===== config.mk =====
export PLATFORM = ihp-sg13g2
export DESIGN_NAME = microsequencer
export DESIGN_NICKNAME = d
export VERILOG_FILES = /design/src/rtl/microsequencer_pkg.sv /design/src/rtl/microsequencer_stack.sv /design/src/rtl/microsequencer.sv
export SDC_FILE = /design/constraint.sdc
export NUM_CORES = 1
export LEC_CHECK = 0
export BUFFER_PORTS_ARGS = -buffer_cell sg13g2_buf_2
export CAP_MARGIN = 20
export CORE_AREA = 20 20 83 86
export CTS_CLUSTER_DIAMETER = 80
export DETAILED_ROUTE_END_ITERATION = 8
export DIE_AREA = 0 0 103 106
export PLACE_DENSITY_LB_ADDON = 0.3
export SYNTH_ARGS = -nofsm -noshare
export SYNTH_HDL_FRONTEND = slang
export SYNTH_SLANG_ARGS = --single-unit

===== constraint.sdc =====
create_clock -name clk -period 1.1 [get_ports clk]
set_input_delay 0.055 -clock clk [delete_from_list [all_inputs] [get_ports clk]]
set_output_delay 0.055 -clock clk [all_outputs]
set_load 0.02 [all_outputs]

===== src/rtl/microsequencer_pkg.sv =====
// Shared encodings for the microsequencer next-address stage.
// Sequencing field values, condition selects and the fetch entry point.
package microsequencer_pkg;

  localparam int ADDR_W     = 7;
  localparam int FETCH_ADDR = 0;

  typedef enum logic [2:0] {
    NS_INC   = 3'b000,
    NS_JMP   = 3'b001,
    NS_DEC   = 3'b010,
    NS_BR    = 3'b011,
    NS_CALL  = 3'b100,
    NS_RET   = 3'b101,
    NS_WAIT  = 3'b110,
    NS_FETCH = 3'b111
  } ns_e;

  typedef enum logic [2:0] {
    CS_MOC  = 3'b000,
    CS_COND = 3'b001,
    CS_N    = 3'b010,
    CS_Z    = 3'b011,
    CS_C    = 3'b100,
    CS_V    = 3'b101,
    CS_ONE  = 3'b110,
    CS_ZERO = 3'b111
  } cs_e;

  // flags are packed N,Z,C,V from bit 3 down to bit 0
  function automatic logic cond_sel(
    input logic [2:0] cs,
    input logic       moc,
    input logic       cond_ok,
    input logic [3:0] flags
  );
    logic r;
    r = 1'b0;
    case (cs)
      CS_MOC:  r = moc;
      CS_COND: r = cond_ok;
      CS_N:    r = flags[3];
      CS_Z:    r = flags[2];
      CS_C:    r = flags[1];
      CS_V:    r = flags[0];
      CS_ONE:  r = 1'b1;
      default: r = 1'b0;
    endcase
    return r;
  endfunction

endpackage


===== src/rtl/microsequencer_stack.sv =====
// Microsubroutine return stack: small LIFO of return addresses.
// dout always shows the top entry; push on full and pop on empty are ignored.
module micro_stack #(
  parameter int DEPTH = 4,
  parameter int WIDTH = 7
) (
  input  logic             clk,
  input  logic             reset,
  input  logic             push,
  input  logic             pop,
  input  logic [WIDTH-1:0] din,
  output logic [WIDTH-1:0] dout,
  output logic             full,
  output logic             empty
);

  localparam int AW = (DEPTH > 1) ? $clog2(DEPTH) : 1;
  localparam int PW = AW + 1;

  logic [WIDTH-1:0] mem_q [DEPTH];
  logic [WIDTH-1:0] mem_d [DEPTH];
  logic [PW-1:0]    ptr_q, ptr_d;
  logic [AW-1:0]    top_idx;

  assign top_idx = ptr_q[AW-1:0] - AW'(1);
  assign dout    = mem_q[top_idx];
  assign full    = (ptr_q == PW'(DEPTH));
  assign empty   = (ptr_q == '0);

  always_comb begin
    mem_d = mem_q;
    ptr_d = ptr_q;
    if (push && !full) begin
      mem_d[ptr_q[AW-1:0]] = din;
      ptr_d = ptr_q + PW'(1);
    end else if (pop && !empty) begin
      ptr_d = ptr_q - PW'(1);
    end
  end

  always_ff @(posedge clk) begin
    if (reset) ptr_q <= '0;
    else       ptr_q <= ptr_d;
  end

  // contents need no reset: an empty pointer makes them unreachable
  always_ff @(posedge clk) begin
    mem_q <= mem_d;
  end

endmodule


===== src/rtl/microsequencer.sv =====
// Next-address stage for the microstore: registers the 7-bit index each clock.
// MICROSEQ_STACK_EN enables CALL/RET via micro_stack and the sticky stk_err.
module microsequencer
  import microsequencer_pkg::*;
#(
  parameter int ADDR_W      = microsequencer_pkg::ADDR_W,
  parameter int STACK_DEPTH = 4
) (
  input  logic              clk,
  input  logic              reset,
  input  logic              stall,
  input  logic [2:0]        ns,
  input  logic [2:0]        cs,
  input  logic              inv,
  input  logic [ADDR_W-1:0] cr_addr,
  input  logic [ADDR_W-1:0] dec_addr,
  input  logic              moc,
  input  logic              cond_ok,
  input  logic [3:0]        flags,
  output logic [ADDR_W-1:0] index,
  output logic              stk_err
);

  if (STACK_DEPTH < 2 || STACK_DEPTH > 8 ||
      (STACK_DEPTH & (STACK_DEPTH - 1)) != 0) begin : g_bad_depth
    $error("STACK_DEPTH must be a power of two in 2..8");
  end

  logic [ADDR_W-1:0] index_q, index_d;
  logic [ADDR_W-1:0] incr;
  logic              c;

  assign incr  = index_q + ADDR_W'(1);
  assign c     = cond_sel(cs, moc, cond_ok, flags) ^ inv;
  assign index = index_q;

`ifdef MICROSEQ_STACK_EN
  logic              err_q, err_d;
  logic              push, pop, full, empty;
  logic [ADDR_W-1:0] pop_val;

  micro_stack #(
    .DEPTH (STACK_DEPTH),
    .WIDTH (ADDR_W)
  ) u_stack (
    .clk   (clk),
    .reset (reset),
    .push  (push),
    .pop   (pop),
    .din   (incr),
    .dout  (pop_val),
    .full  (full),
    .empty (empty)
  );

  assign stk_err = err_q;
`else
  assign stk_err = 1'b0;
`endif

  always_comb begin
    index_d = index_q;
`ifdef MICROSEQ_STACK_EN
    err_d = err_q;
    push  = 1'b0;
    pop   = 1'b0;
`endif
    if (!stall) begin
      case (ns)
        NS_INC:  index_d = incr;
        NS_JMP:  index_d = cr_addr;
        NS_DEC:  index_d = dec_addr;
        NS_BR:   index_d = c ? cr_addr : incr;
        NS_WAIT: index_d = c ? incr : index_q;
`ifdef MICROSEQ_STACK_EN
        NS_CALL: begin
          index_d = cr_addr;
          if (full) err_d = 1'b1;
          else      push  = 1'b1;
        end
        NS_RET: begin
          if (empty) begin
            index_d = ADDR_W'(FETCH_ADDR);
            err_d   = 1'b1;
          end else begin
            index_d = pop_val;
            pop     = 1'b1;
          end
        end
`else
        NS_CALL: index_d = cr_addr;
        NS_RET:  index_d = ADDR_W'(FETCH_ADDR);
`endif
        default: index_d = ADDR_W'(FETCH_ADDR);
      endcase
    end
  end

  always_ff @(posedge clk) begin
    if (reset) begin
      index_q <= ADDR_W'(FETCH_ADDR);
`ifdef MICROSEQ_STACK_EN
      err_q   <= 1'b0;
`endif
    end else begin
      index_q <= index_d;
`ifdef MICROSEQ_STACK_EN
      err_q   <= err_d;
`endif
    end
  end

endmodule


==> impl_metrics.ini, run 1 <==
[timing]
finalWorstSetupSlack_ns = 0.04011
worstMarginPinSlew_ns = 0.2138
drv_slew = 0
slew_headroom_pct = 91.47
hold_violations = 0
period_share_pct = 96.35
clock_skew_ns = 0.007186
final-setup-viol-count = 0
hold_slack_ns = 0.1015
fanout_violations = 0
fmax_mhz = 943.5
rsz0062_at_grt = true
post-route-min-period_ns = 1.060

[cts]
cts_tree = built
cts_root_buf = buf_2
cts.sinks = 7
htreeDepth = 1
clock_path_buffers = 2
clk_latency_ns = 0.15
cts_buffers = 3
cts.clk_slew.worst_paths_ns = 0.04

[setup_path]
cp_slowest_cell = mux2_1
crit_start = flags[2]
criticalPathCategory = in -> reg
crit_path_end_kind = flop
cp.required_ns = 1.13
regToRegSetupSlack_ns = 0.04
path_max_fanout = 5
r2r_end = index[5]$_SDFFE_PP0P_
reg2reg_depth = 7
cp_slowest_stage_delay_ns = 0.17
worstSetupStartpointType = primary input
arrival_ns = 1.09
reg2reg_from = index[0]$_SDFFE_PP0P_
worstPathCellList = buf_2, nor2b_2, mux2_1, or2_1, a221oi_1, buf_2, mux2_1, a221oi_1, nor2_1
cp-endpoint = index[5]$_SDFFE_PP0P_

[route]
routed_wl_um = 4095
wl_per_cell_um = 21.90
drc = 0
vias_per_cell = 5.711
antenna_left = 0
dr.first_iter.drc_count = 58
first_pass_iters = 4
vias = 1068

[layout]
final_area_sq_mm = 0.002136
drive_gt1_share_pct = 26.74
fillers = 215
fin_cells = 187
area_delta_synth_final_pct = 40.96
finalNetCount = 218
largest_reg_flops = 7
layout_common_cells = buf_2, buf_1, nor2_1, o21ai_1, a21o_1
layout_commonest_cell = buf_2
final_util_pct = 56.59
diodes = 0

[global_routing]
grt_antenna_before_repair = 0
grt_pass1_vias = 1105
grt_pass1_wl_um = 6480
grt_max_degree = 9
grt_overflow = 0
track_usage_pct = 5.250

[die]
fp.dieH_um = 106
fp.dieArea_sq_mm = 0.01092
std_cell_rows = 16
nWellTaps = 0
ios = 38
coreArea_sq_mm = 0.003774
die_w_um = 103
initial_utilization_pct = 40.14

[synthesis]
synth_area_sq_mm = 0.001515
synth_ff_type = dfrbpq_1
ys_warn_count = 1
syn_inst = 122
ys_seq_area_share_pct = 22.64
synth_area_per_cell_sq_um = 12.42
synth_cell_type_count = 29
synth_seq_cells = 7

[power]
swShare_pct = 26.01
p_comb_share_pct = 34.5
p_sw_w = 0.0001945
p_clk_share_pct = 15.6
ir_drop_mv = 3.057
power_leakage_nw = 115.8
seq_power_share_pct = 49.8
p_per_area_mw_per_mm2 = 350.2
p_int_w = 0.0005532

[place]
port_buffers = 36
dp_hpwl_um = 3443
place_congestion = 0.5622
postPlaceCellArea_sq_mm = 0.002032
dp_slack_ns = -0.2012
placed_cells = 181

[worst_hold_path]
hold_class = in -> reg

[run]
maxCapViolCount = 0

[outcome]
status = complete, no violations
==> cell type report <==
cell class	count	area, sq um	share of cell area (%)
tie cells	8	58.06	2.719
clock inverters	1	5.443	0.2549
multi-input cells	106	1138	53.27
clock buffers	3	27.22	1.274
flip-flops and latches	7	342.9	16.06
repair buffers	57	537.1	25.15
inverters	5	27.22	1.274
==> worst max-delay path, delay by kind of cell <==
kind | cells | cell delay (ns)
mux | 2 | 0.34
simple gates | 3 | 0.28
buf+inv | 2 | 0.19
compound gates | 2 | 0.23
==> logic make-up (layout without fill, tap and decap cells) <==
family | Yosys count | after routing | share of synthesized area (%)
AND/OR/NAND/NOR | 58 | 58 | 35.09
other | 2 | 8 | 0.9582
multiplexers | 8 | 8 | 9.582
buffers and inverters | 7 | 66 | 2.755
flip-flops | 7 | 7 | 22.64
AO/OA/AOI/OAI | 39 | 39 | 28.01
XOR/XNOR | 1 | 1 | 0.9582
==> power by group through the flow <==
stage	Clock, W	Sequential [W]	Combinational, W
finish	0.000117	0.000372	0.000258
global route	0.000130	0.000373	0.000285
CTS	0.000120	0.000373	0.000247
detailed placement	0	0.000377	0.000244
global placement	0	0.000377	0.000239
floorplan	0	0.000388	0.000121
==> per-stage QoR <==
step	TNS, ns	power [W]
after detailed placement	-1.102	0.0006209
after floorplan	-0.07373	0.0005098
after global routing	-0.08325	0.0007878
final	0	0.0007478
after CTS	0	0.0007394
after global placement	-0.9240	0.0006158
==> synthesized netlist by cell type, types with 2 or more instances <==
master,count,area share [%]
nor2_1,12,5.7
a21o_1,11,9.2
o21ai_1,11,6.6
a21oi_1,8,4.8
mux2_1,8,9.6
nand2_1,8,3.8
dfrbpq_1,7,23
nand2b_1,7,4.2
a22oi_1,5,3.6
inv_1,5,1.8
nand3_1,5,3.0
nor2b_1,5,3.0
and2_1,4,2.4
a221oi_1,3,2.9
nor3_1,3,1.8
and3_1,2,1.7
and4_1,2,1.9
buf_1,2,0.96
nand4_1,2,1.4
or2_1,2,1.2
or4_1,2,1.9
==> worst min-delay path by stage <==
stage                            end  cells after the start  start  slack (ns)
6_report       index[5]$_SDFFE_PP0P_                      2  reset        0.10
5_1_grt        index[5]$_SDFFE_PP0P_                      2  reset        0.11
4_1_cts        index[0]$_SDFFE_PP0P_                      2  reset        0.10
3_5_place_dp   index[0]$_SDFFE_PP0P_                      2  reset        0.26
3_3_place_gp   index[5]$_SDFFE_PP0P_                      2  reset        0.24
2_1_floorplan  index[0]$_SDFFE_PP0P_                      1  reset        0.11
==> what timing repair did <==
item,CTS,global route
endpoints found under the setup margin,2,7
hold buffers,0,0
setup buffers,1,2
resized for setup,1,5
pin swaps,1,8
==> metal layers <==
layer   vias up  GRT usage [%]  routed length (um)
Metal1      570              -                   -
Metal2      476          13.52                2213
Metal3       22          8.262                1830
Metal4        0              0                  51
Metal5        -              0                   0
(Power assumes the default switching activity.)
==> inputs of run 2 (changes only) <==
- ABC_AREA: unset -> 1
==> run 2 against run 1 <==
Compared with the run above: via count shrank 22%; highest routed layer unchanged; combinational power shrank 23%; area after synthesis shrank 14%; worst hold slack gained 0.062 ns; die area is the same; largest power group unchanged; setup slack gained 0.079 ns; wire length shrank 20%; first-iteration DRC count grew 31%; clock skew is essentially flat; cell area shrank 18%; power shrank 7.3%; critical endpoint is now index[6]$_SDFFE_PP0P_.
==> impl_metrics.ini, run 2 <==
[outcome]
status = complete, no violations

[setup_path]
critPathBufInv = 1
path_max_fanout = 3
arrival_ns = 1.02
crit_family = simple AND/OR/NAND/NOR gates
reg2reg_depth = 7
crit_path_end_kind = flop
cp_slowest_stage_delay_ns = 0.22
worstSetupStartpointType = flop
crit_top_cell = nand2_1
reg2reg_from = index[2]$_SDFFE_PP0P_
cp.required_ns = 1.14
cp.depth = 7
regToRegSetupSlack_ns = 0.12
worstPathCellList = inv_1, nor3_2, nand2_1, nor2_1, xnor2_1, nand2_1, a21oi_1
r2r_end = index[6]$_SDFFE_PP0P_
cp_slowest_cell = dfrbpq_1
criticalPathCategory = reg -> reg

[synthesis]
synth_top_area_cell = dfrbpq_1
syn_inst = 118
ys_seq_area_share_pct = 26.40
synth_seq_cells = 7
synth_cell_type_count = 23
synthTopCellsByCount = nand2_1, nand3_1, inv_1
ys_warn_count = 1
synth_top_area_share_pct = 26.40
yosysMostFrequentCell = nand2_1
synth_area_sq_mm = 0.001299
synth_ff_type = dfrbpq_1
synth_area_leaders = dfrbpq_1, nand2_1, nand3_1, xnor2_1, nand2_2
synth_area_per_cell_sq_um = 11.01

[timing]
clock_skew_ns = 0.007652
fin_tns_setup_ns = 0
fmax_mhz = 1019
period_share_pct = 89.21
drv_slew = 0
post-route-min-period_ns = 0.9813
slew_headroom_pct = 94.19
worstMarginPinSlew_ns = 0.1456
rsz0062_at_grt = false
final-setup-viol-count = 0
fanout_violations = 0
hold_violations = 0

[worst_hold_path]
hold_end = index[0]$_SDFFE_PP0P_
hold_depth = 4
min_from = reset
hold_class = in -> reg

[layout]
fin_cells = 170
largest_reg_flops = 7
layout_common_cells = buf_2, nand2_1, nand3_1, inv_1
drive_gt1_share_pct = 32.35
area_delta_synth_final_pct = 35.06
diodes = 0
finalNetCount = 201
layout_commonest_cell = buf_2

[power]
p_per_area_mw_per_mm2 = 395.1
power_leakage_nw = 130.3
ir_drop_mv = 2.812

[die]
coreArea_sq_mm = 0.003774
nWellTaps = 0
die_w_um = 103
std_cell_rows = 16
fp.dieH_um = 106
initial_utilization_pct = 34.42
fp.dieArea_sq_mm = 0.01092
ios = 38

[cts]
ctsHoldBuffers = 0
cts.sinks = 7
cts_buffers = 3
postCtsResizedCells = 0
cts_setup_buffers = 0
cts_root_buf = buf_2
cts.clk_slew.worst_paths_ns = 0.05
clock_path_buffers = 2
cts_tree = built
clk_latency_ns = 0.15
htreeDepth = 1

[global_routing]
grt_pass1_wl_um = 5508
grt_antenna_before_repair = 0
track_usage_pct = 4.614
grt_max_degree = 9
grt_overflow = 0
grt_pass1_vias = 918

[route]
metal3_wirelength_um = 1679
antenna_left = 0
first_pass_iters = 4
vias_per_cell = 4.906
drc = 0
route.metal4.wl_um = 60
wl_per_cell_um = 19.16
wl_metal2_um = 1518
routed_wl_um = 3258
vias = 834
dr.first_iter.drc_count = 76

[place]
placed_cells = 166
place_congestion = 0.5671
dp_hpwl_um = 2809
port_buffers = 36

[run]
maxCapViolCount = 0
[run 2: cell count changes after synthesis, sizes merged, moves of 6 or more]
cell    before  now
a21o        11    0
inv          5   14
mux2         8    0
nand2        9   39
nand2b       7    1
nand3        5   18
nor2        13    6
o21ai       11    4
[run 2: area by class of cell]
| type | instances | area, sq um |
|---|---|---|
| clock buffer | 3 | 27.22 |
| fill | 256 | 2019 |
| timing repair buffer | 44 | 388.3 |
| multi-input combinational | 93 | 843.7 |
| inverter | 14 | 88.91 |
| clock inverter | 1 | 5.443 |
| tie | 8 | 58.06 |
| sequential | 7 | 342.9 |
[run 2: per-layer routing]
layer | track usage, % | part of all wire (%)
Metal2 | 10.99 | 47
Metal3 | 7.900 | 52
Metal4 | 0 | 1.8
Metal5 | 0 | 0
[run 2: worst max path at each step]
stage / from / to / slack (ns)
final: index[2]$_SDFFE_PP0P_ / index[6]$_SDFFE_PP0P_ / 0.12
after global routing: index[2]$_SDFFE_PP0P_ / index[6]$_SDFFE_PP0P_ / 0.007
after CTS: index[2]$_SDFFE_PP0P_ / index[6]$_SDFFE_PP0P_ / 0.05
after detailed placement: cs[1] / index[1]$_SDFFE_PP0P_ / 0.02
after global placement: cs[1] / index[1]$_SDFFE_PP0P_ / 0.05
after floorplan: index[0]$_SDFFE_PP0P_ / index[6]$_SDFFE_PP0P_ / 0.08
[run 2: tightest hold or removal path, cell delays in order]
cell,delay [ns]
buf_2,0.05
inv_1,0.09
nand2_1,0.06
a21oi_1,0.03
[run 2: through the flow]
step | cell area, sq um | hold WS (ns) | util [%] | total power [W] | worst slack (ns)
after floorplan | 1343 | 0.2177 | - | 0.0004937 | 0.07624
after global placement | 1715 | 0.3144 | 45.43 | 0.0005736 | 0.05140
after detailed placement | 1715 | 0.3143 | 45.43 | 0.0005783 | 0.02133
after CTS | 1747 | 0.1535 | 46.30 | 0.0007033 | 0.04601
after global routing | 1755 | 0.1624 | 46.49 | 0.0007385 | 0.007228
final | 1755 | 0.1637 | 46.49 | 0.0006933 | 0.1187
[run 2: cell families after synthesis]
group           Yosys count  synth area share, %
compound gates           12                8.799
simple gates             75                48.88
other cells               2                1.117
flops                     7                26.40
xor+xnor                  6                6.704
buf+inv                  16                8.101
[run 2: power breakdown]
| group | internal (W) | switching, W |
|---|---|---|
| Clock | 0.0000567 | 0.0000631 |
| Sequential | 0.000368 | 0.00000752 |
| Combinational | 0.0000891 | 0.000109 |
==> inputs of run 3 (changes only) <==
- ABC_AREA: 1 -> unset
- CTS_BUF_LIST: unset -> sg13g2_buf_8
==> run 3 against run 2 <==
Compared with the run above: sequential cell count unchanged; sequential power about the same; critical path type is now in -> reg; clock power increased by 140%; via count increased by 28%; fmax decreased by 9.7%; register-to-register slack got worse by 0.09 ns; power increased by 33%; die area unchanged; cell area increased by 27%; non-clock buffer count increased by 13; cell count increased by 10%; setup slack got worse by 0.11 ns.
==> impl_metrics.ini, run 3 (synthesis gave the netlist of run 1 again) <==
[power]
p_per_area_mw_per_mm2 = 415.4
power_leakage_nw = 112.7
ir_drop_mv = 4.583
power.total_w = 0.0009233

[setup_path]
r2r_end = index[5]$_SDFFE_PP0P_
regToRegSetupSlack_ns = 0.03
reg2reg_depth = 7
path_max_fanout = 5
cp.required_ns = 1.10
criticalPathCategory = in -> reg
worstSetupStartpointType = primary input
arrival_ns = 1.09
reg2reg_from = index[0]$_SDFFE_PP0P_
crit_path_end_kind = flop

[die]
die_w_um = 103
coreArea_sq_mm = 0.003774
ios = 38
fp.dieArea_sq_mm = 0.01092
nWellTaps = 0
fp.dieH_um = 106
initial_utilization_pct = 40.14
std_cell_rows = 16

[route]
vias_per_cell = 5.727
routed_wl_um = 4224
route.metal4.wl_um = 185
wl_per_cell_um = 22.59
drc = 0
metal3_wirelength_um = 1863
antenna_left = 0
wl_metal2_um = 2175
dr.first_iter.drc_count = 71
first_pass_iters = 4
vias = 1071

[cts]
cts_root_buf = buf_8
clk_latency_ns = 0.12
htreeDepth = 1
cts_tree = built
cts.sinks = 7
cts.clk_slew.worst_paths_ns = 0.02
clock_path_buffers = 2
cts_buffers = 3

[worst_hold_path]
hold_class = in -> reg
min_from = reset
hold_depth = 2
hold_end = index[5]$_SDFFE_PP0P_

[global_routing]
grt_antenna_before_repair = 0
grt_max_degree = 9
grt_pass1_wl_um = 6508
grt_overflow = 0
track_usage_pct = 5.317
grt_pass1_vias = 1111

[place]
dp_hpwl_um = 3443
port_buffers = 36
place_congestion = 0.5622
postPlaceCellArea_sq_mm = 0.002032

[run]
maxCapViolCount = 0

[layout]
layout_commonest_cell = buf_2
final_util_pct = 58.89
finalNetCount = 218
largest_reg_flops = 7
diodes = 0
layout_common_cells = buf_2, buf_1, nor2_1, o21ai_1, a21o_1
final_area_sq_mm = 0.002223
drive_gt1_share_pct = 27.27
area_delta_synth_final_pct = 46.71

[timing]
worstMarginPinSlew_ns = 0.2088
hold_violations = 0
clock_skew_ns = 0.002429
slew_headroom_pct = 91.67
period_share_pct = 98.83
fanout_violations = 0
final-setup-viol-count = 0
fin_tns_setup_ns = 0
drv_slew = 0
post-route-min-period_ns = 1.087
rsz0062_at_grt = true
hold_slack_ns = 0.1350
fmax_mhz = 919.9

[outcome]
status = complete, no violations
run 3: timing repair:
action | in CTS | in global routing
gates resized for setup | 2 | 8
hold buffers | 0 | 0
cloned | 0 | 0
setup endpoints to repair | 6 | 7
pin swaps | 3 | 12
setup buffers | 1 | 2
run 3: layer usage:
metal   global-route usage [%]  share of wire (%)  vias up
Metal1                       -                  -      572
Metal2                   13.84                 51      471
Metal3                   8.262                 44       28
Metal4                       0                4.4        0
Metal5                       0                  0        -
run 3: layout make-up:
type,count,area [sq um]
flip-flops and latches,7,342.9
repair buffers,57,589.7
inverters,5,27.22
clock inverters,1,5.443
tie cells,8,58.06
clock buffers,3,70.76
fillers,213,1551
multi-input cells,106,1129
run 3: where the power goes:
group | internal (W) | switching, W
clock network | 0.000203 | 0.0000798
logic | 0.000141 | 0.000125
registers | 0.000367 | 0.00000820
total | 0.000710 | 0.000213
run 3: worst max-delay path by stage:
stage | from | to | slack (ns) | cells after the start
2_1_floorplan | cs[2] | index[1]$_SDFFE_PP0P_ | -0.03 | 7
3_3_place_gp | cs[2] | index[1]$_SDFFE_PP0P_ | -0.18 | 8
3_5_place_dp | cs[2] | index[1]$_SDFFE_PP0P_ | -0.20 | 8
4_1_cts | cs[2] | index[5]$_SDFFE_PP0P_ | 0.002 | 9
5_1_grt | cs[2] | index[5]$_SDFFE_PP0P_ | -0.11 | 9
6_report | flags[2] | index[4]$_SDFFE_PP0P_ | 0.01 | 9
run 3: metrics by stage:
| step | instances | setup slack (ns) |
|---|---|---|
| 2_1_floorplan | 128 | -0.03484 |
| 3_3_place_gp | 181 | -0.1829 |
| 3_5_place_dp | 181 | -0.2012 |
| 4_1_cts | 186 | 0.002021 |
| 5_1_grt | 187 | -0.1063 |
| 6_report | 187 | 0.01292 |
run 3: worst max-delay path, stage by stage:
cell,delay [ns]
buf_16,0.05
nor2b_2,0.09
mux2_1,0.17
o21ai_1,0.11
buf_2,0.13
a21oi_2,0.08
or2_2,0.18
a21o_1,0.12
a21o_1,0.11
